This run uses the ASAP7 PDK with modified .lib files. The gates' delay, capacitance and power values were changed, so the results differ from those of the original ASAP7. The other PDK files (.lef, .gds, wire RC) are unchanged.

**src/rtl/seq_shift_unit_pkg.sv**
```systemverilog
// -----------------------------------------------------------------------------
// alu_shift_pkg
//   Shared definitions for the multi-cycle shift/rotate engine:
//   - shift_sel op codes (same encoding as the single-step ALU shifter)
//   - FSM state encoding for seq_shift_unit
// -----------------------------------------------------------------------------
package alu_shift_pkg;

  localparam logic [1:0] SEL_SHR = 2'b00;
  localparam logic [1:0] SEL_SHL = 2'b01;
  localparam logic [1:0] SEL_ROR = 2'b10;
  localparam logic [1:0] SEL_ROL = 2'b11;

  typedef enum logic [1:0] {
    ST_IDLE  = 2'd0,
    ST_SHIFT = 2'd1,
    ST_DONE  = 2'd2
  } state_t;

endpackage : alu_shift_pkg

```
**src/rtl/seq_shift_unit_if.sv**
```systemverilog
// -----------------------------------------------------------------------------
// seq_shift_unit_if
//   Request/response bundle of the shift/rotate engine.
//   Request side : in_valid, in_ready, A, shift_sel, shift_amt
//   Response side: out_valid, out_ready, result
//   Status       : busy
//   modport master : the ALU sequencer (drives requests, consumes results)
//   modport slave  : the shift engine
// -----------------------------------------------------------------------------
interface seq_shift_unit_if #(
  parameter int WIDTH = 8
);
  localparam int AMT_W = $clog2(WIDTH);

  logic             in_valid;
  logic             in_ready;
  logic [WIDTH-1:0] A;
  logic [1:0]       shift_sel;
  logic [AMT_W-1:0] shift_amt;
  logic             out_valid;
  logic             out_ready;
  logic [WIDTH-1:0] result;
  logic             busy;

  modport master (
    output in_valid, A, shift_sel, shift_amt, out_ready,
    input  in_ready, out_valid, result, busy
  );

  modport slave (
    input  in_valid, A, shift_sel, shift_amt, out_ready,
    output in_ready, out_valid, result, busy
  );

endinterface : seq_shift_unit_if

```
**src/rtl/seq_shift_unit_shift_step.sv**
```systemverilog
// -----------------------------------------------------------------------------
// shift_step
//   Combinational one-position shift/rotate.
//   d   in  WIDTH  operand
//   sel in  2      SHR / SHL / ROR / ROL (alu_shift_pkg encoding)
//   q   out WIDTH  d moved by one bit position; shifts zero-fill
// -----------------------------------------------------------------------------
module shift_step
  import alu_shift_pkg::*;
#(
  parameter int WIDTH = 8
) (
  input  logic [WIDTH-1:0] d,
  input  logic [1:0]       sel,
  output logic [WIDTH-1:0] q
);

  always_comb begin
    q = d;
    case (sel)
      SEL_SHR: q = {1'b0, d[WIDTH-1:1]};
      SEL_SHL: q = {d[WIDTH-2:0], 1'b0};
      SEL_ROR: q = {d[0], d[WIDTH-1:1]};
      SEL_ROL: q = {d[WIDTH-2:0], d[WIDTH-1]};
      default: q = d;
    endcase
  end

endmodule : shift_step

```
**src/rtl/seq_shift_unit.sv**
```systemverilog
// -----------------------------------------------------------------------------
// seq_shift_unit
//   Multi-cycle shift/rotate engine: moves the operand one bit position per
//   clock, for 0..WIDTH-1 positions, behind valid/ready handshakes.
//   clk    in  rising-edge clock
//   rst_n  in  asynchronous reset, active low
//   bus    slave modport of seq_shift_unit_if:
//            in_valid/in_ready/A/shift_sel/shift_amt  request
//            out_valid/out_ready/result               response
//            busy                                     high in SHIFT or DONE
//   A result is available shift_amt+1 cycles after accept and is held
//   until the consumer takes it; only one op is in flight at a time.
// -----------------------------------------------------------------------------
module seq_shift_unit
  import alu_shift_pkg::*;
#(
  parameter int WIDTH = 8
) (
  input  logic              clk,
  input  logic              rst_n,
  seq_shift_unit_if.slave   bus
);

  localparam int AMT_W = $clog2(WIDTH);

  state_t           state_q, state_nxt;
  logic [WIDTH-1:0] data_q;
  logic [AMT_W-1:0] cnt_q;
  logic [1:0]       op_q;
  logic [WIDTH-1:0] step_q;
  logic             accept;
  logic             out_fire;

  assign accept   = bus.in_valid  && (state_q == ST_IDLE);
  assign out_fire = bus.out_ready && (state_q == ST_DONE);

  shift_step #(
    .WIDTH (WIDTH)
  ) u_step (
    .d   (data_q),
    .sel (op_q),
    .q   (step_q)
  );

  // State register
  always_ff @(posedge clk or negedge rst_n) begin
    if (!rst_n) state_q <= ST_IDLE;
    else        state_q <= state_nxt;
  end

  // Next-state logic; cnt_q==1 means this edge performs the final step.
  always_comb begin
    state_nxt = state_q;
    case (state_q)
      ST_IDLE: begin
        if (accept) state_nxt = (bus.shift_amt != '0) ? ST_SHIFT : ST_DONE;
      end
      ST_SHIFT: begin
        if (cnt_q == AMT_W'(1)) state_nxt = ST_DONE;
      end
      ST_DONE: begin
        if (out_fire) state_nxt = ST_IDLE;
      end
      default: state_nxt = ST_IDLE;
    endcase
  end

  // Operand capture and per-cycle step. Data is reset too so that an
  // aborted op never leaks a partial result onto the output.
  always_ff @(posedge clk or negedge rst_n) begin
    if (!rst_n) begin
      data_q <= '0;
      cnt_q  <= '0;
      op_q   <= '0;
    end else if (accept) begin
      data_q <= bus.A;
      cnt_q  <= bus.shift_amt;
      op_q   <= bus.shift_sel;
    end else if (state_q == ST_SHIFT) begin
      data_q <= step_q;
      cnt_q  <= cnt_q - AMT_W'(1);
    end
  end

  assign bus.in_ready  = (state_q == ST_IDLE);
  assign bus.out_valid = (state_q == ST_DONE);
  assign bus.busy      = (state_q == ST_SHIFT) || (state_q == ST_DONE);
  assign bus.result    = data_q;

endmodule : seq_shift_unit

```
**src/flat_wrapper.sv**
```systemverilog
// flat-port wrapper written by rule: the top's interface ports become plain ports
module seq_shift_unit_flat import alu_shift_pkg::*;
#(
  parameter int WIDTH = 8
)
  (clk, rst_n, bus_in_valid, bus_A, bus_shift_sel, bus_shift_amt, bus_out_ready, bus_in_ready, bus_out_valid, bus_result, bus_busy);
  seq_shift_unit_if #(.WIDTH(WIDTH)) bus_i ();
  input  logic clk;
  input  logic rst_n;
  input wire logic [$bits(bus_i.in_valid)-1:0] bus_in_valid;
  input wire logic [$bits(bus_i.A)-1:0] bus_A;
  input wire logic [$bits(bus_i.shift_sel)-1:0] bus_shift_sel;
  input wire logic [$bits(bus_i.shift_amt)-1:0] bus_shift_amt;
  input wire logic [$bits(bus_i.out_ready)-1:0] bus_out_ready;
  output wire logic [$bits(bus_i.in_ready)-1:0] bus_in_ready;
  output wire logic [$bits(bus_i.out_valid)-1:0] bus_out_valid;
  output wire logic [$bits(bus_i.result)-1:0] bus_result;
  output wire logic [$bits(bus_i.busy)-1:0] bus_busy;
  assign bus_i.in_valid = bus_in_valid;
  assign bus_i.A = bus_A;
  assign bus_i.shift_sel = bus_shift_sel;
  assign bus_i.shift_amt = bus_shift_amt;
  assign bus_i.out_ready = bus_out_ready;
  assign bus_in_ready = bus_i.in_ready;
  assign bus_out_valid = bus_i.out_valid;
  assign bus_result = bus_i.result;
  assign bus_busy = bus_i.busy;
  seq_shift_unit #(.WIDTH(WIDTH)) u_core (.clk(clk), .rst_n(rst_n), .bus(bus_i));
endmodule
```
**config.mk**
```make
export PLATFORM = asap7
export DESIGN_NAME = seq_shift_unit_flat
export DESIGN_NICKNAME = d
export VERILOG_FILES = /design/src/rtl/seq_shift_unit_pkg.sv /design/src/rtl/seq_shift_unit_if.sv /design/src/rtl/seq_shift_unit_shift_step.sv /design/src/rtl/seq_shift_unit.sv /design/src/flat_wrapper.sv
export SDC_FILE = /design/constraint.sdc
export NUM_CORES = 1
export LEC_CHECK = 0
export BC_NLDM_LIB_FILES = /design/modified/asap7sc7p5t_AO_RVT_FF_nldm_211120.lib /design/modified/asap7sc7p5t_INVBUF_RVT_FF_nldm_220122.lib /design/modified/asap7sc7p5t_OA_RVT_FF_nldm_211120.lib /design/modified/asap7sc7p5t_SIMPLE_RVT_FF_nldm_211120.lib /design/modified/asap7sc7p5t_SEQ_RVT_FF_nldm_220123.lib
export BUFFER_PORTS_ARGS = -buffer_cell BUFx2_ASAP7_75t_R
export CAP_MARGIN = 20
export CORE_MARGIN = 0.5
export CORE_UTILIZATION = 56
export CORNER = BC
export CTS_CLUSTER_DIAMETER = 40
export DETAILED_ROUTE_END_ITERATION = 12
export PLACE_DENSITY = 0.84
export SETUP_SLACK_MARGIN = 40.0
export SYNTH_ARGS = -nofsm -noshare
export SYNTH_HDL_FRONTEND = slang
export SYNTH_SLANG_ARGS = --single-unit
```
**constraint.sdc**
```tcl
# times in ps, capacitances in fF
create_clock -name clk -period 430 [get_ports clk]
set_input_delay 129 -clock clk [delete_from_list [all_inputs] [get_ports clk]]
set_output_delay 129 -clock clk [all_outputs]
set_load 5 [all_outputs]
```
**asap7_excerpts/config.mk**
```make
# Excerpt of asap7/config.mk
# A value set with ?= is a default, which the design's own settings replace.
export DONT_USE_CELLS          = *x1p*_ASAP7* *xp*_ASAP7*
export DONT_USE_CELLS          += SDF* ICG*
export IO_PLACER_H             ?= M4
export IO_PLACER_V             ?= M5
export PLACE_DENSITY ?= 0.60
export MIN_ROUTING_LAYER       ?= M2
export MIN_CLK_ROUTING_LAYER   ?= M4
export MAX_ROUTING_LAYER       ?= M7
```
**asap7_excerpts/tech.lef**
```lef
# Excerpt of asap7/lef/asap7_tech_1x_201209.lef
LAYER M1
  TYPE ROUTING ;
  DIRECTION VERTICAL ;
  PITCH 0.036 ;
  WIDTH 0.018 ;
END M1
LAYER M2
  TYPE ROUTING ;
  DIRECTION HORIZONTAL ;
  WIDTH 0.018 ;
  PITCH 0.045 0.036 ;
END M2
LAYER M3
  TYPE ROUTING ;
  DIRECTION VERTICAL ;
  PITCH 0.036 ;
  WIDTH 0.018 ;
END M3
LAYER M4
  TYPE ROUTING ;
  DIRECTION HORIZONTAL ;
  PITCH 0.048 ;
  WIDTH 0.024 ;
END M4
LAYER M5
  TYPE ROUTING ;
  DIRECTION VERTICAL ;
  PITCH 0.048 ;
  WIDTH 0.024 ;
END M5
LAYER M6
  TYPE ROUTING ;
  DIRECTION HORIZONTAL ;
  PITCH 0.064 ;
  WIDTH 0.032 ;
END M6
LAYER M7
  TYPE ROUTING ;
  DIRECTION VERTICAL ;
  PITCH 0.064 ;
  WIDTH 0.032 ;
  TYPE ROUTING ;
  DIRECTION VERTICAL ;
END M7
# Excerpt of asap7/lef/asap7sc7p5t_28_R_1x_220121a.lef
SITE asap7sc7p5t
  CLASS CORE ;
  SIZE 0.054 BY 0.270 ;
END asap7sc7p5t
```
**asap7_excerpts/setRC.tcl**
```tcl
# Excerpt of asap7/setRC.tcl
# kohm/um and fF/um, for estimates until the routed wires are extracted.
set_layer_rc -layer M2 -resistance 4.62311E-02 -capacitance 1.84542E-01
set_layer_rc -layer M3 -resistance 3.63251E-02 -capacitance 1.53955E-01
set_layer_rc -layer M4 -resistance 2.03083E-02 -capacitance 1.89434E-01
set_layer_rc -layer M5 -resistance 1.93005E-02 -capacitance 1.71593E-01
set_layer_rc -layer M6 -resistance 1.18619E-02 -capacitance 1.76146E-01
set_layer_rc -layer M7 -resistance 1.25311E-02 -capacitance 1.47030E-01
set_wire_rc -signal -resistance 3.23151E-02 -capacitance 1.73323E-01
set_wire_rc -clock -resistance 5.13971E-02 -capacitance 1.44549E-01
```
**asap7_excerpts/modified/cells.lib**
```liberty
/* modified .lib (not the original values) */
/* An excerpt, not the whole library; the values are the modified ones that the flow read. It holds,
   for a selection of cell families, the type with the most total area after synthesis (run 1). Some
   cells of the worst setup path after layout (run 1) are included. Some of that path's arcs have
   their delay table, with only the index points near the path's slews and loads. Further tables are
   examples, with their first few index points only. All files have the units and conditions of the
   first. Everything else is left out. */
/* /design/modified/asap7sc7p5t_AO_RVT_FF_nldm_211120.lib (modified) */
library (asap7sc7p5t_AO_RVT_FF_nldm_211120) {
  delay_model : table_lookup;
  capacitive_load_unit (1,ff);
  leakage_power_unit : "1pW";
  time_unit : "1ps";
  voltage_unit : "1V";
  input_threshold_pct_fall : 50;
  input_threshold_pct_rise : 50;
  nom_voltage : 0.77;
  output_threshold_pct_fall : 50;
  output_threshold_pct_rise : 50;
  slew_lower_threshold_pct_fall : 10;
  slew_lower_threshold_pct_rise : 10;
  slew_upper_threshold_pct_fall : 90;
  slew_upper_threshold_pct_rise : 90;
  lu_table_template (delay_template_7x7_x1) {
    variable_1 : input_net_transition;
    variable_2 : total_output_net_capacitance;
  }
  power_lut_template (power_template_7x7_x1) {
    variable_1 : input_transition_time;
    variable_2 : total_output_net_capacitance;
  }
  cell (AO221x1_ASAP7_75t_R) {
    area : 0.1458;
    leakage_power () {
      value : 53.5675;
    }
    pin (Y) {
      direction : output;
      function : "(A1 * A2) + (B1 * B2) + (C)";
      max_capacitance : 46.08;
      timing () {
        related_pin : "A1";
        timing_sense : positive_unate;
        timing_type : combinational;
        cell_rise (delay_template_7x7_x1) {
          index_1 ("5, 10");
          index_2 ("0.72, 1.44, 2.88");
          values ( \
            "14.7226, 16.612, 19.8588", \
            "15.7125, 17.6044, 20.8608" \
          );
        }
      }
      internal_power () {
        related_pin : "C";
        when : "(!A1 * !A2 * !B1 * !B2)";
        rise_power (power_template_7x7_x1) {
          index_1 ("5, 10");
          index_2 ("0.72, 1.44");
          values ( \
            "0.139976, 0.145584", \
            "0.13587, 0.141215" \
          );
        }
      }
    }
    pin (A1) {
      direction : input;
      capacitance : 0.650254;
      rise_capacitance : 0.640931;
      fall_capacitance : 0.650254;
    }
    pin (A2) {
      direction : input;
      capacitance : 0.607863;
      rise_capacitance : 0.604336;
      fall_capacitance : 0.607863;
    }
    pin (B1) {
      direction : input;
      capacitance : 0.707339;
      rise_capacitance : 0.707322;
      fall_capacitance : 0.707339;
    }
    pin (B2) {
      direction : input;
      capacitance : 0.666607;
      rise_capacitance : 0.666607;
      fall_capacitance : 0.660314;
    }
    pin (C) {
      direction : input;
      capacitance : 0.662671;
      rise_capacitance : 0.653093;
      fall_capacitance : 0.662671;
    }
  }
}
/* /design/modified/asap7sc7p5t_INVBUF_RVT_FF_nldm_220122.lib (modified) */
library (asap7sc7p5t_INVBUF_RVT_FF_nldm_211120) {
  lu_table_template (delay_template_7x7_x1) {
    variable_1 : input_net_transition;
    variable_2 : total_output_net_capacitance;
  }
  cell (BUFx2_ASAP7_75t_R) {
    area : 0.0729;
    pin (Y) {
      direction : output;
      function : "A";
      max_capacitance : 92.16;
      timing () {
        related_pin : "A";
        timing_sense : positive_unate;
        timing_type : combinational;
        cell_rise (delay_template_7x7_x1) {
          index_1 ("5, 10");
          index_2 ("2.88, 5.76");
          values ( \
            "14.8429, 18.862", \
            "16.3483, 20.3698" \
          );
        }
      }
    }
    pin (A) {
      direction : input;
      capacitance : 0.577042;
      rise_capacitance : 0.577042;
      fall_capacitance : 0.576706;
    }
  }
  cell (BUFx3_ASAP7_75t_R) {
    area : 0.08748;
    leakage_power () {
      value : 135.684;
    }
    pin (Y) {
      direction : output;
      function : "A";
      max_capacitance : 92.16;
    }
    pin (A) {
      direction : input;
      capacitance : 0.693513;
      rise_capacitance : 0.693366;
      fall_capacitance : 0.693513;
    }
  }
  cell (INVx1_ASAP7_75t_R) {
    area : 0.04374;
    leakage_power () {
      value : 33.2685;
    }
    pin (Y) {
      direction : output;
      function : "!A";
      max_capacitance : 46.08;
      timing () {
        related_pin : "A";
        timing_sense : negative_unate;
        timing_type : combinational;
        cell_rise (delay_template_7x7_x1) {
          index_1 ("40, 80, 160");
          index_2 ("1.44, 2.88, 5.76, 11.52");
          values ( \
            "19.6943, 27.4441, 39.179, 58.7273", \
            "26.6115, 36.9421, 52.7402, 76.4077", \
            "36.2308, 49.9951, 71.5515, 103.164" \
          );
        }
      }
    }
    pin (A) {
      direction : input;
      capacitance : 0.957202;
      rise_capacitance : 0.957149;
      fall_capacitance : 0.957202;
    }
  }
}
/* /design/modified/asap7sc7p5t_OA_RVT_FF_nldm_211120.lib (modified) */
library (asap7sc7p5t_OA_RVT_FF_nldm_211120) {
  lu_table_template (delay_template_7x7_x1) {
    variable_1 : input_net_transition;
    variable_2 : total_output_net_capacitance;
  }
  power_lut_template (power_template_7x7_x1) {
    variable_1 : input_transition_time;
    variable_2 : total_output_net_capacitance;
  }
  cell (OA211x2_ASAP7_75t_R) {
    area : 0.11664;
    leakage_power () {
      value : 162.608;
    }
    pin (Y) {
      direction : output;
      function : "(A1 * B * C) + (A2 * B * C)";
      max_capacitance : 92.16;
      timing () {
        related_pin : "A1";
        timing_sense : positive_unate;
        timing_type : combinational;
        cell_rise (delay_template_7x7_x1) {
          index_1 ("5, 10, 20");
          index_2 ("1.44, 2.88");
          values ( \
            "15.1, 17.3499", \
            "16.2074, 18.3826", \
            "18.3394, 20.5675" \
          );
        }
      }
      internal_power () {
        related_pin : "C";
        when : "(!A1 * A2 * B)";
        rise_power (power_template_7x7_x1) {
          index_1 ("5, 10");
          index_2 ("1.44, 2.88");
          values ( \
            "0.459555, 0.471569", \
            "0.455293, 0.4669" \
          );
        }
      }
    }
    pin (A1) {
      direction : input;
      capacitance : 0.654811;
      rise_capacitance : 0.649333;
      fall_capacitance : 0.654811;
    }
    pin (A2) {
      direction : input;
      capacitance : 0.690207;
      rise_capacitance : 0.689781;
      fall_capacitance : 0.690207;
    }
    pin (B) {
      direction : input;
      capacitance : 0.528791;
      rise_capacitance : 0.528791;
      fall_capacitance : 0.520652;
    }
    pin (C) {
      direction : input;
      capacitance : 0.541186;
      rise_capacitance : 0.541186;
      fall_capacitance : 0.531362;
    }
  }
}
/* /design/modified/asap7sc7p5t_SIMPLE_RVT_FF_nldm_211120.lib (modified) */
library (asap7sc7p5t_SIMPLE_RVT_FF_nldm_250407) {
  lu_table_template (delay_template_7x7) {
    variable_1 : input_net_transition;
    variable_2 : total_output_net_capacitance;
  }
  cell (AND2x2_ASAP7_75t_R) {
    area : 0.08748;
    pin (Y) {
      direction : output;
      function : "(A * B)";
      max_capacitance : 92.16;
      timing () {
        related_pin : "B";
        timing_sense : positive_unate;
        timing_type : combinational;
        cell_rise (delay_template_7x7) {
          index_1 ("40, 80");
          index_2 ("1.44, 2.88, 5.76");
          values ( \
            "28.416, 31.6796, 37.3149", \
            "34.2874, 37.6108, 43.2884" \
          );
        }
      }
    }
    pin (A) {
      direction : input;
      capacitance : 0.791738;
      rise_capacitance : 0.791738;
      fall_capacitance : 0.77593;
    }
    pin (B) {
      direction : input;
      capacitance : 0.807815;
      rise_capacitance : 0.806595;
      fall_capacitance : 0.807815;
    }
  }
  cell (AND2x4_ASAP7_75t_R) {
    area : 0.1458;
    cell_leakage_power : 219.34;
    leakage_power () {
      value : 219.34;
    }
    pin (Y) {
      direction : output;
      function : "(A * B)";
      max_capacitance : 184.32;
    }
    pin (A) {
      direction : input;
      capacitance : 1.57961;
      rise_capacitance : 1.57961;
      fall_capacitance : 1.54795;
    }
    pin (B) {
      direction : input;
      capacitance : 1.52222;
      rise_capacitance : 1.51952;
      fall_capacitance : 1.52222;
    }
  }
  cell (NAND2x1_ASAP7_75t_R) {
    area : 0.08748;
    cell_leakage_power : 92.739;
    leakage_power () {
      value : 92.739;
    }
    pin (Y) {
      direction : output;
      function : "(!A) + (!B)";
      max_capacitance : 46.08;
      timing () {
        related_pin : "A";
        timing_sense : negative_unate;
        timing_type : combinational;
        cell_rise (delay_template_7x7) {
          index_1 ("5, 10");
          index_2 ("0.72, 1.44, 2.88");
          values ( \
            "5.50601, 6.92761, 9.691", \
            "6.66973, 8.09982, 10.882" \
          );
        }
      }
    }
    pin (A) {
      direction : input;
      capacitance : 1.30557;
      rise_capacitance : 1.30557;
      fall_capacitance : 1.26483;
    }
    pin (B) {
      direction : input;
      capacitance : 1.30747;
      rise_capacitance : 1.30552;
      fall_capacitance : 1.30747;
    }
  }
  cell (NOR2x1_ASAP7_75t_R) {
    area : 0.08748;
    cell_leakage_power : 35.7809;
    leakage_power () {
      value : 35.7809;
    }
    pin (Y) {
      direction : output;
      function : "(!A * !B)";
      max_capacitance : 46.08;
      timing () {
        related_pin : "A";
        timing_sense : negative_unate;
        timing_type : combinational;
        cell_rise (delay_template_7x7) {
          index_1 ("5, 10, 20");
          index_2 ("0.72, 1.44, 2.88");
          values ( \
            "6.86443, 8.7756, 12.5136", \
            "8.09743, 10.0696, 13.8263", \
            "9.68593, 12.0373, 16.2116" \
          );
        }
      }
    }
    pin (A) {
      direction : input;
      capacitance : 1.49253;
      rise_capacitance : 1.44227;
      fall_capacitance : 1.49253;
    }
    pin (B) {
      direction : input;
      capacitance : 1.51274;
      rise_capacitance : 1.51274;
      fall_capacitance : 1.51006;
    }
  }
  cell (OR2x2_ASAP7_75t_R) {
    area : 0.08748;
    pin (Y) {
      direction : output;
      function : "(A) + (B)";
      max_capacitance : 92.16;
      timing () {
        related_pin : "A";
        timing_sense : positive_unate;
        timing_type : combinational;
        cell_rise (delay_template_7x7) {
          index_1 ("10, 20");
          index_2 ("1.44, 2.88, 5.76");
          values ( \
            "17.2704, 19.831, 24.3652", \
            "20.4766, 23.0372, 27.5593" \
          );
        }
      }
    }
    pin (A) {
      direction : input;
      capacitance : 0.694684;
      rise_capacitance : 0.679428;
      fall_capacitance : 0.694684;
    }
    pin (B) {
      direction : input;
      capacitance : 0.692171;
      rise_capacitance : 0.692171;
      fall_capacitance : 0.69148;
    }
  }
  cell (OR3x1_ASAP7_75t_R) {
    area : 0.08748;
    cell_leakage_power : 72.0786;
    leakage_power () {
      value : 72.0786;
    }
    pin (Y) {
      direction : output;
      function : "(A) + (B) + (C)";
      max_capacitance : 46.08;
    }
    pin (A) {
      direction : input;
      capacitance : 0.790971;
      rise_capacitance : 0.790971;
      fall_capacitance : 0.789485;
    }
    pin (B) {
      direction : input;
      capacitance : 0.741956;
      rise_capacitance : 0.727767;
      fall_capacitance : 0.741956;
    }
    pin (C) {
      direction : input;
      capacitance : 0.781984;
      rise_capacitance : 0.766127;
      fall_capacitance : 0.781984;
    }
  }
  cell (TIEHIx1_ASAP7_75t_R) {
    area : 0.04374;
    cell_leakage_power : 0.977276;
    leakage_power () {
      value : 0.977276;
    }
    pin (H) {
      direction : output;
      function : "1";
    }
  }
}
/* /design/modified/asap7sc7p5t_SEQ_RVT_FF_nldm_220123.lib (modified) */
library (asap7sc7p5t_SEQ_RVT_FF_nldm_220123) {
  lu_table_template (delay_template_7x7) {
    variable_1 : input_net_transition;
    variable_2 : total_output_net_capacitance;
  }
  power_lut_template (passive_power_template_7x1) {
    variable_1 : input_transition_time;
  }
  cell (DFFASRHQNx1_ASAP7_75t_R) {
    area : 0.37908;
    leakage_power () {
      value : 131.563;
    }
    pin (QN) {
      direction : output;
      function : "IQN";
      max_capacitance : 46.08;
      timing () {
        related_pin : "CLK";
        timing_sense : non_unate;
        timing_type : rising_edge;
        cell_fall (delay_template_7x7) {
          index_1 ("20, 40, 80");
          index_2 ("5.76, 11.52, 23.04");
          values ( \
            "61.9446, 77.7878, 106.045", \
            "66.1729, 82.0257, 110.318", \
            "71.7905, 87.6602, 115.969" \
          );
        }
      }
    }
    pin (CLK) {
      direction : input;
      capacitance : 0.568562;
      rise_capacitance : 0.568562;
      fall_capacitance : 0.568343;
      internal_power () {
        when : "(!D * !RESETN * !SETN * !QN)";
        rise_power (passive_power_template_7x1) {
          index_1 ("5, 10, 20");
          values ( \
            "0.68238, 0.672506, 0.662943" \
          );
        }
      }
    }
    pin (D) {
      direction : input;
      capacitance : 0.704475;
      rise_capacitance : 0.704475;
      fall_capacitance : 0.701177;
    }
    pin (RESETN) {
      direction : input;
      capacitance : 0.907287;
      rise_capacitance : 0.907287;
      fall_capacitance : 0.904342;
    }
    pin (SETN) {
      direction : input;
      capacitance : 1.31584;
      rise_capacitance : 1.31318;
      fall_capacitance : 1.31584;
    }
    ff (IQN,IQNN) {
      clear : "!SETN";
      clocked_on : "CLK";
      next_state : "!D";
      preset : "!RESETN";
    }
  }
}
```
Results with the modified .lib:
Use of the excerpt's cells after synthesis (run 1)
{ "synth_cells_by_type": {"columns": ["cell", "count", "total_area_um2"], "rows": [
  ["DFFASRHQNx1", 15, 5.686],
  ["OA211x2", 8, 0.933],
  ["AO221x1", 5, 0.729],
  ["NAND2x1", 8, 0.700],
  ["INVx1", 14, 0.612],
  ["OR3x1", 5, 0.437],
  ["BUFx3", 4, 0.350],
  ["AND2x4", 2, 0.292],
  ["AND2x2", 2, 0.175],
  ["NOR2x1", 2, 0.175],
  ["OR2x2", 1, 0.087],
  ["BUFx2", 1, 0.073],
  ["TIEHIx1", 1, 0.044],
  ["types not in the excerpt (13)", 28, 3.251],
  ["all cells", 96, 13.545]
]} }

Cell delays on the worst setup path of the routed design (run 1)
Extracted parasitics: loads include the wires, and delays are computed at the effective capacitance, not at the whole load.
{ "layout_path_start": {"kind": "register to output", "launch_clk_at_ps": 31.9} }
{ "layout_arcs": {"columns": ["cell", "pins", "edge_in_out", "wire_delay_in_ps", "in_slew_ps", "fanout", "output_load_fF", "cell_delay_ps", "out_arrival_ps"], "rows": [
  ["DFFASRHQNx1", "CLK to QN", "rise to fall", 0.0, 22.0, 7, 8.44, 69.2, 101.1],
  ["INVx1", "A to Y", "fall to rise", 1.0, 57.1, 4, 3.44, 33.9, 136.1],
  ["AND2x2", "B to Y", "rise to rise", 0.4, 43.6, 2, 1.42, 28.9, 165.3],
  ["OR2x2", "A to Y", "rise to rise", 0.1, 12.3, 1, 0.62, 16.5, 181.9],
  ["BUFx2", "A to Y", "rise to rise", 0.0, 7.0, 1, 5.10, 18.3, 200.3]
]} }
{ "layout_path_end": {"t_arrival_ps": 200.7, "required_time_ps": 301.0, "slack_ps": 100.3} }

Results with the modified .lib:
==> results.py, run 1 <==
metrics = {
    "run_status": {
        "status": "complete, no violations",
    },
    "clock_tree": {
        "ctsHoldBuffers": 0,
        "clkSinkCount": 15,
        "clockRootBuffer": "BUFx2",
        "clk_path_buf_depth": 2,
        "h-tree-depth": 1,
        "cts_tree": "done",
        "cts_buffers": 3,
        "cts_setup_buffers": 0,
        "clk_latency_ps": 33,
        "clkSlewWorstSetupHoldPaths_ps": 23,
        "post_cts_resized": 0,
    },
    "route": {
        "first_iter_violations": 52,
        "routed_wl_microns": 243,
        "post_drt_wl_per_cell_microns": 1.438,
        "dr_wl_m3_microns": 119,
        "ant_nets": 0,
        "drc": 0,
        "wl_m2_microns": 90,
        "routed-wl-m4_microns": 24,
        "dr.pass1.iters": 2,
        "vias": 1039,
        "vias_per_cell": 6.148,
    },
    "sta": {
        "tightest_slew_ps": 87.38,
        "fin_skew_ps": 2.648,
        "fin_ws_ps": 100.3,
        "period_share_pct": 76.67,
        "rsz0062_at_grt": "false",
        "finalHoldViolations": 0,
        "drv_slew": 0,
        "setup_violations": 0,
        "max_freq_mhz": 3033,
        "min_period_ps": 329.7,
        "fin_tns_setup_ps": 0,
        "slew_headroom_pct": 72.70,
    },
    "final_layout": {
        "final_cell_count_no_fill": 169,
        "n_fill_cell": 122,
        "drive_gt1_share_pct": 37.59,
        "syn_to_final_growth_pct": 21.85,
        "seq_area_sq_um": 5.686,
        "multi_input_area_sq_um": 6.094,
        "final_common_cell": "BUFx2",
        "final_cell_mix": "BUFx2 (30), DFFASRHQNx1 (15), TIEHIx1 (15), INVx1 (14)",
        "diodes": 0,
        "final_nets": 151,
    },
    "die": {
        "dieArea_sq_um": 35.02,
        "design.core.area_sq_um": 23.62,
        "die_y_microns": 5.918,
        "start_util_pct": 57.35,
        "ios": 28,
        "placementRows": 18,
        "die_w_microns": 5.918,
    },
    "worst_setup_path": {
        "required_ps": 301,
        "ff2ff_setup_slack_ps": 231,
        "critPathCapture": "bus_busy",
        "setup.worst_path.start": "u_core.state_q[1]",
        "arrival_ps": 201,
        "crit_type": "flop to primary output",
        "end_kind": "primary output",
        "path_max_fanout": 7,
        "startpoint_type": "flop",
        "r2r_start": "u_core.state_q[0]",
        "reg2reg_depth": 3,
        "reg2reg_to": "u_core.op_q[0]",
    },
    "synthesis": {
        "synthesis.area_sq_um": 13.55,
        "synthFlopType": "DFFASRHQNx1",
        "yosys.area.top_type": "DFFASRHQNx1",
        "synth_seq_cells": 15,
        "ys_warn_count": 1,
        "async_reset_ff_share_pct": 100.0,
        "synth_top_cells_by_area": "DFFASRHQNx1 (42%), OA211x2 (6.9%), AO221x1 (5.4%), NAND2x1 (5.2%), OAI21x1 (5.2%)",
        "netlist_instances": 96,
        "ys_types": 26,
        "ys_seq_area_share_pct": 41.98,
        "avgSynthCellArea_sq_um": 0.1411,
        "synth_top_area_share_pct": 41.98,
    },
    "power": {
        "power.total_uw": 606.3,
        "p_leak_uw": 0.007400,
        "ir_drop_mv": 15.15,
        "power_density_nw_per_um2": 36740,
    },
    "place": {
        "dp.final_hpwl_microns": 180.8,
        "portBuffers": 27,
        "dp_slack_ps": 138.6,
        "gp_congestion": 0.4875,
        "place_inst": 165,
    },
    "grt": {
        "grt_max_degree": 17,
        "grt_pass1_vias": 1015,
        "track_usage_pct": 9.632,
        "grt_pass1_wl_microns": 428,
        "overflow": 0,
    },
    "worst_hold_path": {
        "min-delay-start": "u_core.bus.result[6]",
        "min_path_type": "flop to flop",
    },
    "run": {
        "cap_viol_max_count": 0,
    },
}
worst min-delay path by stage:
stage / to / depth (start not counted)
detailed placement: u_core.bus.result[2] / 2
finish: u_core.bus.result[7] / 2
floorplan: u_core.bus.result[2] / 2
global route: u_core.bus.result[7] / 2
CTS: u_core.bus.result[7] / 2
global placement: u_core.bus.result[2] / 2
area by class of cell:
cell class,instances,share of cell area [%]
clock inverters,1,0.3534
repair buffers,27,11.93
tie cells,15,3.975
clock buffers,3,1.325
well taps,36,6.360
inverters,16,4.682
flip-flops and latches,15,34.45
multi-input cells,56,36.93
synthesized netlist by cell type, drive strengths merged, types with 2 or more instances:
cell	count
DFFASRHQN	15
INV	16
OAI21	6
BUF	8
OR3	5
AND3	3
OA211	8
OA22	3
NOR2	2
NAND2	8
AO21	6
AND2	4
AO32	2
AO221	6
registers in the layout (all words and copies together) (netlist names):
| register | cells |
|---|---|
| u_core.bus.result | 8 |
| u_core.cnt_q | 3 |
| u_core.op_q | 2 |
| u_core.state_q | 2 |
logic make-up (layout without fill, tap and decap cells):
kind of cell           after synthesis  after routing  synth area share [%]
AOI/OAI and AO/OA                   32             32                 28.53
DFF                                 15             15                 41.98
buffers and inverters               24             47                 12.70
and+or+nand+nor                     24             24                 16.47
other                                1             15                0.3229
metrics by stage:
stage                     hold slack (ps)  utilization (%)  instance area [sq um]
after floorplan                     50.70                -                  14.16
after global placement              51.78            68.70                  16.23
after detailed placement            52.00            68.70                  16.23
after CTS                           50.82            69.88                  16.50
after global routing                52.06            69.88                  16.50
final                               50.18            69.88                  16.50
report_power, final:
group	leakage, uW	switching, uW	internal, uW
registers	0.00120	47.5	193
logic	0.00603	139	187
clock network	0.000169	20.1	20.4
total	0.00740	207	400
per-layer routing:
metal | track usage, % | part of all wire, %
M7 | 0 | 0
M6 | 0 | 0
M5 | 3.279 | 3.7
M4 | 2.938 | 9.9
M3 | 18.72 | 49
M2 | 22.84 | 37
critical path, stage by stage, from the launching register on:
cell	delay [ps]
DFFASRHQNx1	69
INVx1	34
AND2x2	29
OR2x2	17
BUFx2	18
Power figures use the tool's default switching activity.
==> run 2: changes to the inputs <==
- ABC_AREA: unset -> 1
- CORE_UTILIZATION: 56 -> 54
- PLACE_DENSITY: 0.84 -> 0.8
- clock period: 430 -> 340 ps (I/O delays scaled with it)
Results with the modified .lib:
==> run 2 against run 1 <==
  * Combinational power grew 32%
  * Core utilization shrank 3.7 points
  * Worst hold slack lost 3.5 ps
  * Largest cell class unchanged
  * Register-to-register slack lost 94 ps
  * Sequential share of layout area shrank 5.0 points
  * Final cell count grew 19%
  * First-iteration DRC count shrank 79%
  * Clock skew is essentially flat
  * Via count grew 3.8%
  * Largest power group unchanged
==> results.py, run 2 <==
metrics = {
    "die": {
        "dieArea_sq_um": 41.72,
        "start_util_pct": 55.20,
        "ios": 28,
        "die_w_microns": 6.459,
        "design.core.area_sq_um": 29.16,
        "placementRows": 20,
        "die_y_microns": 6.459,
    },
    "clock_tree": {
        "cts_tree": "done",
        "h-tree-depth": 1,
        "cts_setup_buffers": 0,
        "clk_latency_ps": 33,
        "clkSinkCount": 15,
        "clockRootBuffer": "BUFx2",
        "clkSlewWorstSetupHoldPaths_ps": 23,
        "ctsHoldBuffers": 0,
        "clk_path_buf_depth": 2,
        "post_cts_resized": 0,
        "cts_buffers": 3,
    },
    "sta": {
        "rsz0062_at_grt": "false",
        "max_freq_mhz": 3396,
        "slew_headroom_pct": 69.40,
        "fin_skew_ps": 2.686,
        "period_share_pct": 86.60,
        "fin_tns_setup_ps": 0,
        "tightest_slew_ps": 97.92,
        "setup_violations": 0,
        "finalHoldViolations": 0,
        "drv_slew": 0,
        "min_period_ps": 294.4,
    },
    "route": {
        "dr_wl_m3_microns": 135,
        "routed-wl-m4_microns": 16,
        "post_drt_wl_per_cell_microns": 1.269,
        "wl_m2_microns": 94,
        "drc": 0,
        "vias_per_cell": 5.363,
        "first_iter_violations": 11,
        "routed_wl_microns": 255,
        "ant_nets": 0,
        "dr.pass1.iters": 3,
        "vias": 1078,
    },
    "synthesis": {
        "avgSynthCellArea_sq_um": 0.1330,
        "netlist_instances": 121,
        "async_reset_ff_share_pct": 100.0,
        "synth_seq_cells": 15,
        "ys_warn_count": 1,
        "ys_seq_area_share_pct": 35.33,
        "yosys-top-cells-count": "NAND2x1 (25), INVx1 (18), DFFASRHQNx1 (15)",
        "yosys.area.top_type": "DFFASRHQNx1",
        "ys_types": 23,
        "synthesis.area_sq_um": 16.10,
        "synthFlopType": "DFFASRHQNx1",
        "synth_top_cells_by_area": "DFFASRHQNx1 (35%), NAND2x1 (14%), OAI21x1 (7.2%), AO21x1 (4.9%), INVx1 (4.9%)",
        "synth_top_area_share_pct": 35.33,
        "synth_most_common_cell": "NAND2x1",
    },
    "final_layout": {
        "largest_reg_flops": 8,
        "final_cell_mix": "BUFx2 (30), NAND2x1 (25), INVx1 (18), DFFASRHQNx1 (15), TIEHIx1 (15)",
        "final_nets": 179,
        "final_cell_count_no_fill": 201,
        "drive_gt1_share_pct": 28.57,
        "n_fill_cell": 182,
        "final_common_cell": "BUFx2",
        "syn_to_final_growth_pct": 19.93,
        "diodes": 0,
    },
    "power": {
        "power_density_nw_per_um2": 39900,
        "ir_drop_mv": 19.36,
        "p_leak_uw": 0.008933,
    },
    "place": {
        "gp_congestion": 0.4815,
        "dp.final_hpwl_microns": 201.4,
        "portBuffers": 27,
        "place_inst": 197,
    },
    "run_status": {
        "status": "complete, no violations",
    },
    "grt": {
        "track_usage_pct": 8.494,
        "grt_pass1_vias": 1112,
        "overflow": 0,
        "grt_max_degree": 22,
        "grt_pass1_wl_microns": 449,
    },
    "worst_setup_path": {
        "required_ps": 238,
        "crit_type": "flop to primary output",
        "setup.worst_path.start": "u_core.state_q[1]",
        "reg2reg_depth": 5,
        "r2r_start": "u_core.state_q[1]",
        "startpoint_type": "flop",
        "path_max_fanout": 7,
        "end_kind": "primary output",
        "arrival_ps": 192,
    },
    "worst_hold_path": {
        "min-delay-start": "u_core.cnt_q[2]",
        "min_path_type": "flop to flop",
        "hold_depth": 1,
    },
    "run": {
        "cap_viol_max_count": 0,
    },
}
==> run 2: cell types whose count changed in the layout (fill, tap and decap cells not counted), sizes merged, moves of 5 or more <==
cell,before,now
OA211,8,0
AO21,6,12
OR3,5,0
NAND2,8,29
AO221,6,0
INV,17,23
NOR2,2,10
==> run 2: area by class of cell <==
cell class / instances / area (sq um) / share of cell area [%]
inverters: 22 / 1.108 / 5.740
flip-flops and latches: 15 / 5.686 / 29.46
multi-input cells: 78 / 8.442 / 43.73
clock inverters: 1 / 0.05832 / 0.3021
repair buffers: 27 / 1.968 / 10.20
clock buffers: 3 / 0.2187 / 1.133
tie cells: 15 / 0.6561 / 3.399
well taps: 40 / 1.166 / 6.042
==> run 2: metal layers <==
metal	up-vias	track usage, %	share of wire, %
M3	49	17.76	53
M6	0	0	0
M4	17	2.407	6.3
M7	-	0	0
M5	0	3.708	3.5
M2	571	17.94	37
M1	441	-	-
==> run 2: logic make-up (layout without fill, tap and decap cells) <==
kind of cell	after synthesis	count (layout)	share of synthesized area, %
flops	15	15	35.33
other cells	1	15	0.2717
compound gates	31	31	22.37
buf+inv	27	53	11.96
simple gates	46	46	29.08
xor+xnor	1	1	0.9964
==> run 2: final timing paths <==
path / slack (ps) / endpoint
worst max-delay path: 46 / bus_busy
worst min-delay path: 47 / u_core.cnt_q[2]
worst max register to register: 136 / u_core.cnt_q[2]
worst min register to register: 47 / u_core.cnt_q[2]
max in group asynchronous: 256 / u_core.op_q[0]
min in group asynchronous: 70 / u_core.cnt_q[1]
==> run 2: stage by stage <==
stage	hold WS, ps	instance area [sq um]	util, %	setup slack (ps)	total power (uW)
floorplan	44.16	16.71	-	98.07	688.7
global placement	45.69	19.03	65.25	86.29	720.6
detailed placement	46.17	19.03	65.25	84.82	723.9
CTS	46.54	19.30	66.20	45.57	772.3
global route	47.96	19.30	66.20	40.45	789.9
finish	46.67	19.30	66.20	45.56	770.1
==> run 2: worst max-delay path: stages, from the launching register on <==
cell	delay [ps]
DFFASRHQNx1	75
NAND2x2	23
INVx4	19
OR2x2	23
BUFx2	19
==> run 2: power breakdown <==
group | switching (uW) | internal [uW]
Combinational | 239 | 191
Sequential | 55.8 | 233
Clock | 26.0 | 25.8
Total | 321 | 450
==> run 3: changes to the inputs <==
--- a/config.mk
+++ b/config.mk
@@ -9,3 +9,3 @@
 export BC_NLDM_LIB_FILES = /design/modified/asap7sc7p5t_AO_RVT_FF_nldm_211120.lib /design/modified/asap7sc7p5t_INVBUF_RVT_FF_nldm_220122.lib /design/modified/asap7sc7p5t_OA_RVT_FF_nldm_211120.lib /design/modified/asap7sc7p5t_SIMPLE_RVT_FF_nldm_211120.lib /design/modified/asap7sc7p5t_SEQ_RVT_FF_nldm_220123.lib
-export BUFFER_PORTS_ARGS = -buffer_cell BUFx2_ASAP7_75t_R
+export BUFFER_PORTS_ARGS = -buffer_cell BUFx4_ASAP7_75t_R
 export CAP_MARGIN = 20
==> constraint.sdc (replaced) <==
# times in ps, capacitances in fF
create_clock -name clk -period 340 [get_ports clk]
set_input_delay 85 -clock clk [delete_from_list [all_inputs] [get_ports clk]]
set_output_delay 85 -clock clk [all_outputs]
set_load 5 [all_outputs]
Results with the modified .lib:
==> run 3 against run 2 <==
  * Sequential cell count unchanged
  * Critical path depth increased by 1
  * Register-to-register slack got worse by 2 ps
  * Global-route usage increased by 0.23 points
  * Core utilization increased by 2.7 points
  * Sequential share of layout area decreased by 1.2 points
  * Clock skew decreased by 0.069 ps
  * Total power increased by 5.7%
  * Final cell count unchanged
  * Non-clock buffer count unchanged
  * Sequential power about the same
  * Clock power increased by 7.5%
==> results.py, run 3 (same netlist as run 2, synthesis figures left out) <==
metrics = {
    "sta": {
        "fin_skew_ps": 2.617,
        "max_freq_mhz": 3593,
        "tightest_slew_ps": 97.61,
        "fin_ws_ps": 61.71,
        "slew_headroom_pct": 69.50,
        "fin_tns_setup_ps": 0,
        "drv_slew": 0,
        "rsz0062_at_grt": "false",
        "finalHoldViolations": 0,
        "period_share_pct": 81.85,
        "min_period_ps": 278.3,
        "setup_violations": 0,
    },
    "route": {
        "wl_m2_microns": 88,
        "drc": 0,
        "vias_per_cell": 5.517,
        "routed-wl-m4_microns": 23,
        "ant_nets": 0,
        "dr.pass1.iters": 2,
        "dr_wl_m3_microns": 148,
        "routed_wl_microns": 269,
        "post_drt_wl_per_cell_microns": 1.338,
        "vias": 1109,
        "first_iter_violations": 14,
    },
    "die": {
        "start_util_pct": 55.20,
        "ios": 28,
        "dieArea_sq_um": 41.72,
        "die_w_microns": 6.459,
        "placementRows": 20,
        "design.core.area_sq_um": 29.16,
        "die_y_microns": 6.459,
    },
    "grt": {
        "overflow": 0,
        "grt_pass1_wl_microns": 461,
        "grt_pass1_vias": 1142,
        "track_usage_pct": 8.725,
        "grt_max_degree": 22,
    },
    "final_layout": {
        "postLayoutCoreUtil_pct": 68.95,
        "final_common_cell": "BUFx4",
        "final_nets": 179,
        "syn_to_final_growth_pct": 24.91,
        "final_cell_mix": "BUFx4 (27), NAND2x1 (25), INVx1 (18), DFFASRHQNx1 (15), TIEHIx1 (15)",
        "drive_gt1_share_pct": 28.57,
        "largest_reg_flops": 8,
        "diodes": 0,
    },
    "worst_setup_path": {
        "end_kind": "primary output",
        "path_max_fanout": 7,
        "crit_type": "flop to primary output",
        "arrival_ps": 193,
        "setup.worst_path.start": "u_core.state_q[0]",
        "required_ps": 255,
        "startpoint_type": "flop",
        "r2r_start": "u_core.state_q[1]",
    },
    "clock_tree": {
        "cts_setup_buffers": 0,
        "clk_latency_ps": 32,
        "h-tree-depth": 1,
        "ctsHoldBuffers": 0,
        "clkSinkCount": 15,
        "clkSlewWorstSetupHoldPaths_ps": 20,
        "cts_buffers": 3,
        "post_cts_resized": 0,
        "clk_path_buf_depth": 2,
        "clockRootBuffer": "BUFx2",
        "cts_tree": "done",
    },
    "place": {
        "dp_slack_ps": 99.33,
        "portBuffers": 27,
        "gp_congestion": 0.4846,
        "dp.final_hpwl_microns": 213,
    },
    "run_status": {
        "status": "complete, no violations",
    },
    "run": {
        "cap_viol_max_count": 0,
    },
    "worst_hold_path": {
        "min-delay-start": "u_core.cnt_q[2]",
        "min_path_type": "flop to flop",
    },
    "power": {
        "ir_drop_mv": 19.78,
        "power.total_uw": 813.9,
        "power_density_nw_per_um2": 40480,
        "p_leak_uw": 0.009811,
    },
}
==> run 3: cell types whose count changed in the layout (fill, tap and decap cells not counted), sizes merged <==
cell	previous run	this run
BUF	30	31
INV	23	22
==> run 3: final cells by class <==
type / instances / area [sq um]
Fill cell: 172 / 9.054
Multi-Input combinational cell: 78 / 8.442
Sequential cell: 15 / 5.686
Timing Repair Buffer: 27 / 2.756
Inverter: 22 / 1.108
Clock buffer: 4 / 0.2916
Tie cell: 15 / 0.6561
Tap cell: 40 / 1.166
==> run 3: power by group <==
group          leakage, uW  switching, uW  internal (uW)  total [uW]
sequential         0.00118           56.0            233         289
combinational      0.00845            240            229         469
clock             0.000181           23.7           31.9        55.7
total              0.00981            320            494         814
==> run 3: worst max-delay path, stage by stage (launching register included) <==
cell         delay, ps
DFFASRHQNx1         58
INVx2               24
NAND2x2             15
INVx4               19
OR2x2               23
BUFx4               21
==> run 3: worst paths after layout <==
path / endpoint / slack [ps] / depth (start not counted)
setup / recovery: bus_busy / 62 / 5
hold / removal: u_core.cnt_q[2] / 47 / 1
setup reg to reg: u_core.cnt_q[2] / 135 / 5
hold reg to reg: u_core.cnt_q[2] / 47 / 1
max in group asynchronous: u_core.op_q[1] / 273 / 1
min in group asynchronous: u_core.cnt_q[0] / 51 / 1
==> run 3: metal layers <==
layer	vias up	part of all wire (%)	GRT usage, %
M4	17	8.6	2.608
M1	441	-	-
M6	0	0	0
M7	-	0	0
M3	63	55	19.91
M5	0	3.0	3.090
M2	588	33	16.88
==> run 3: through the flow <==
stage,cells,instance area [sq um],hold WS [ps]
after floorplan,135,16.71,44.16
final,201,20.11,46.53
after detailed placement,197,19.81,46.71
after global routing,201,20.11,48.55
after global placement,197,19.81,45.69
after CTS,201,20.11,46.72
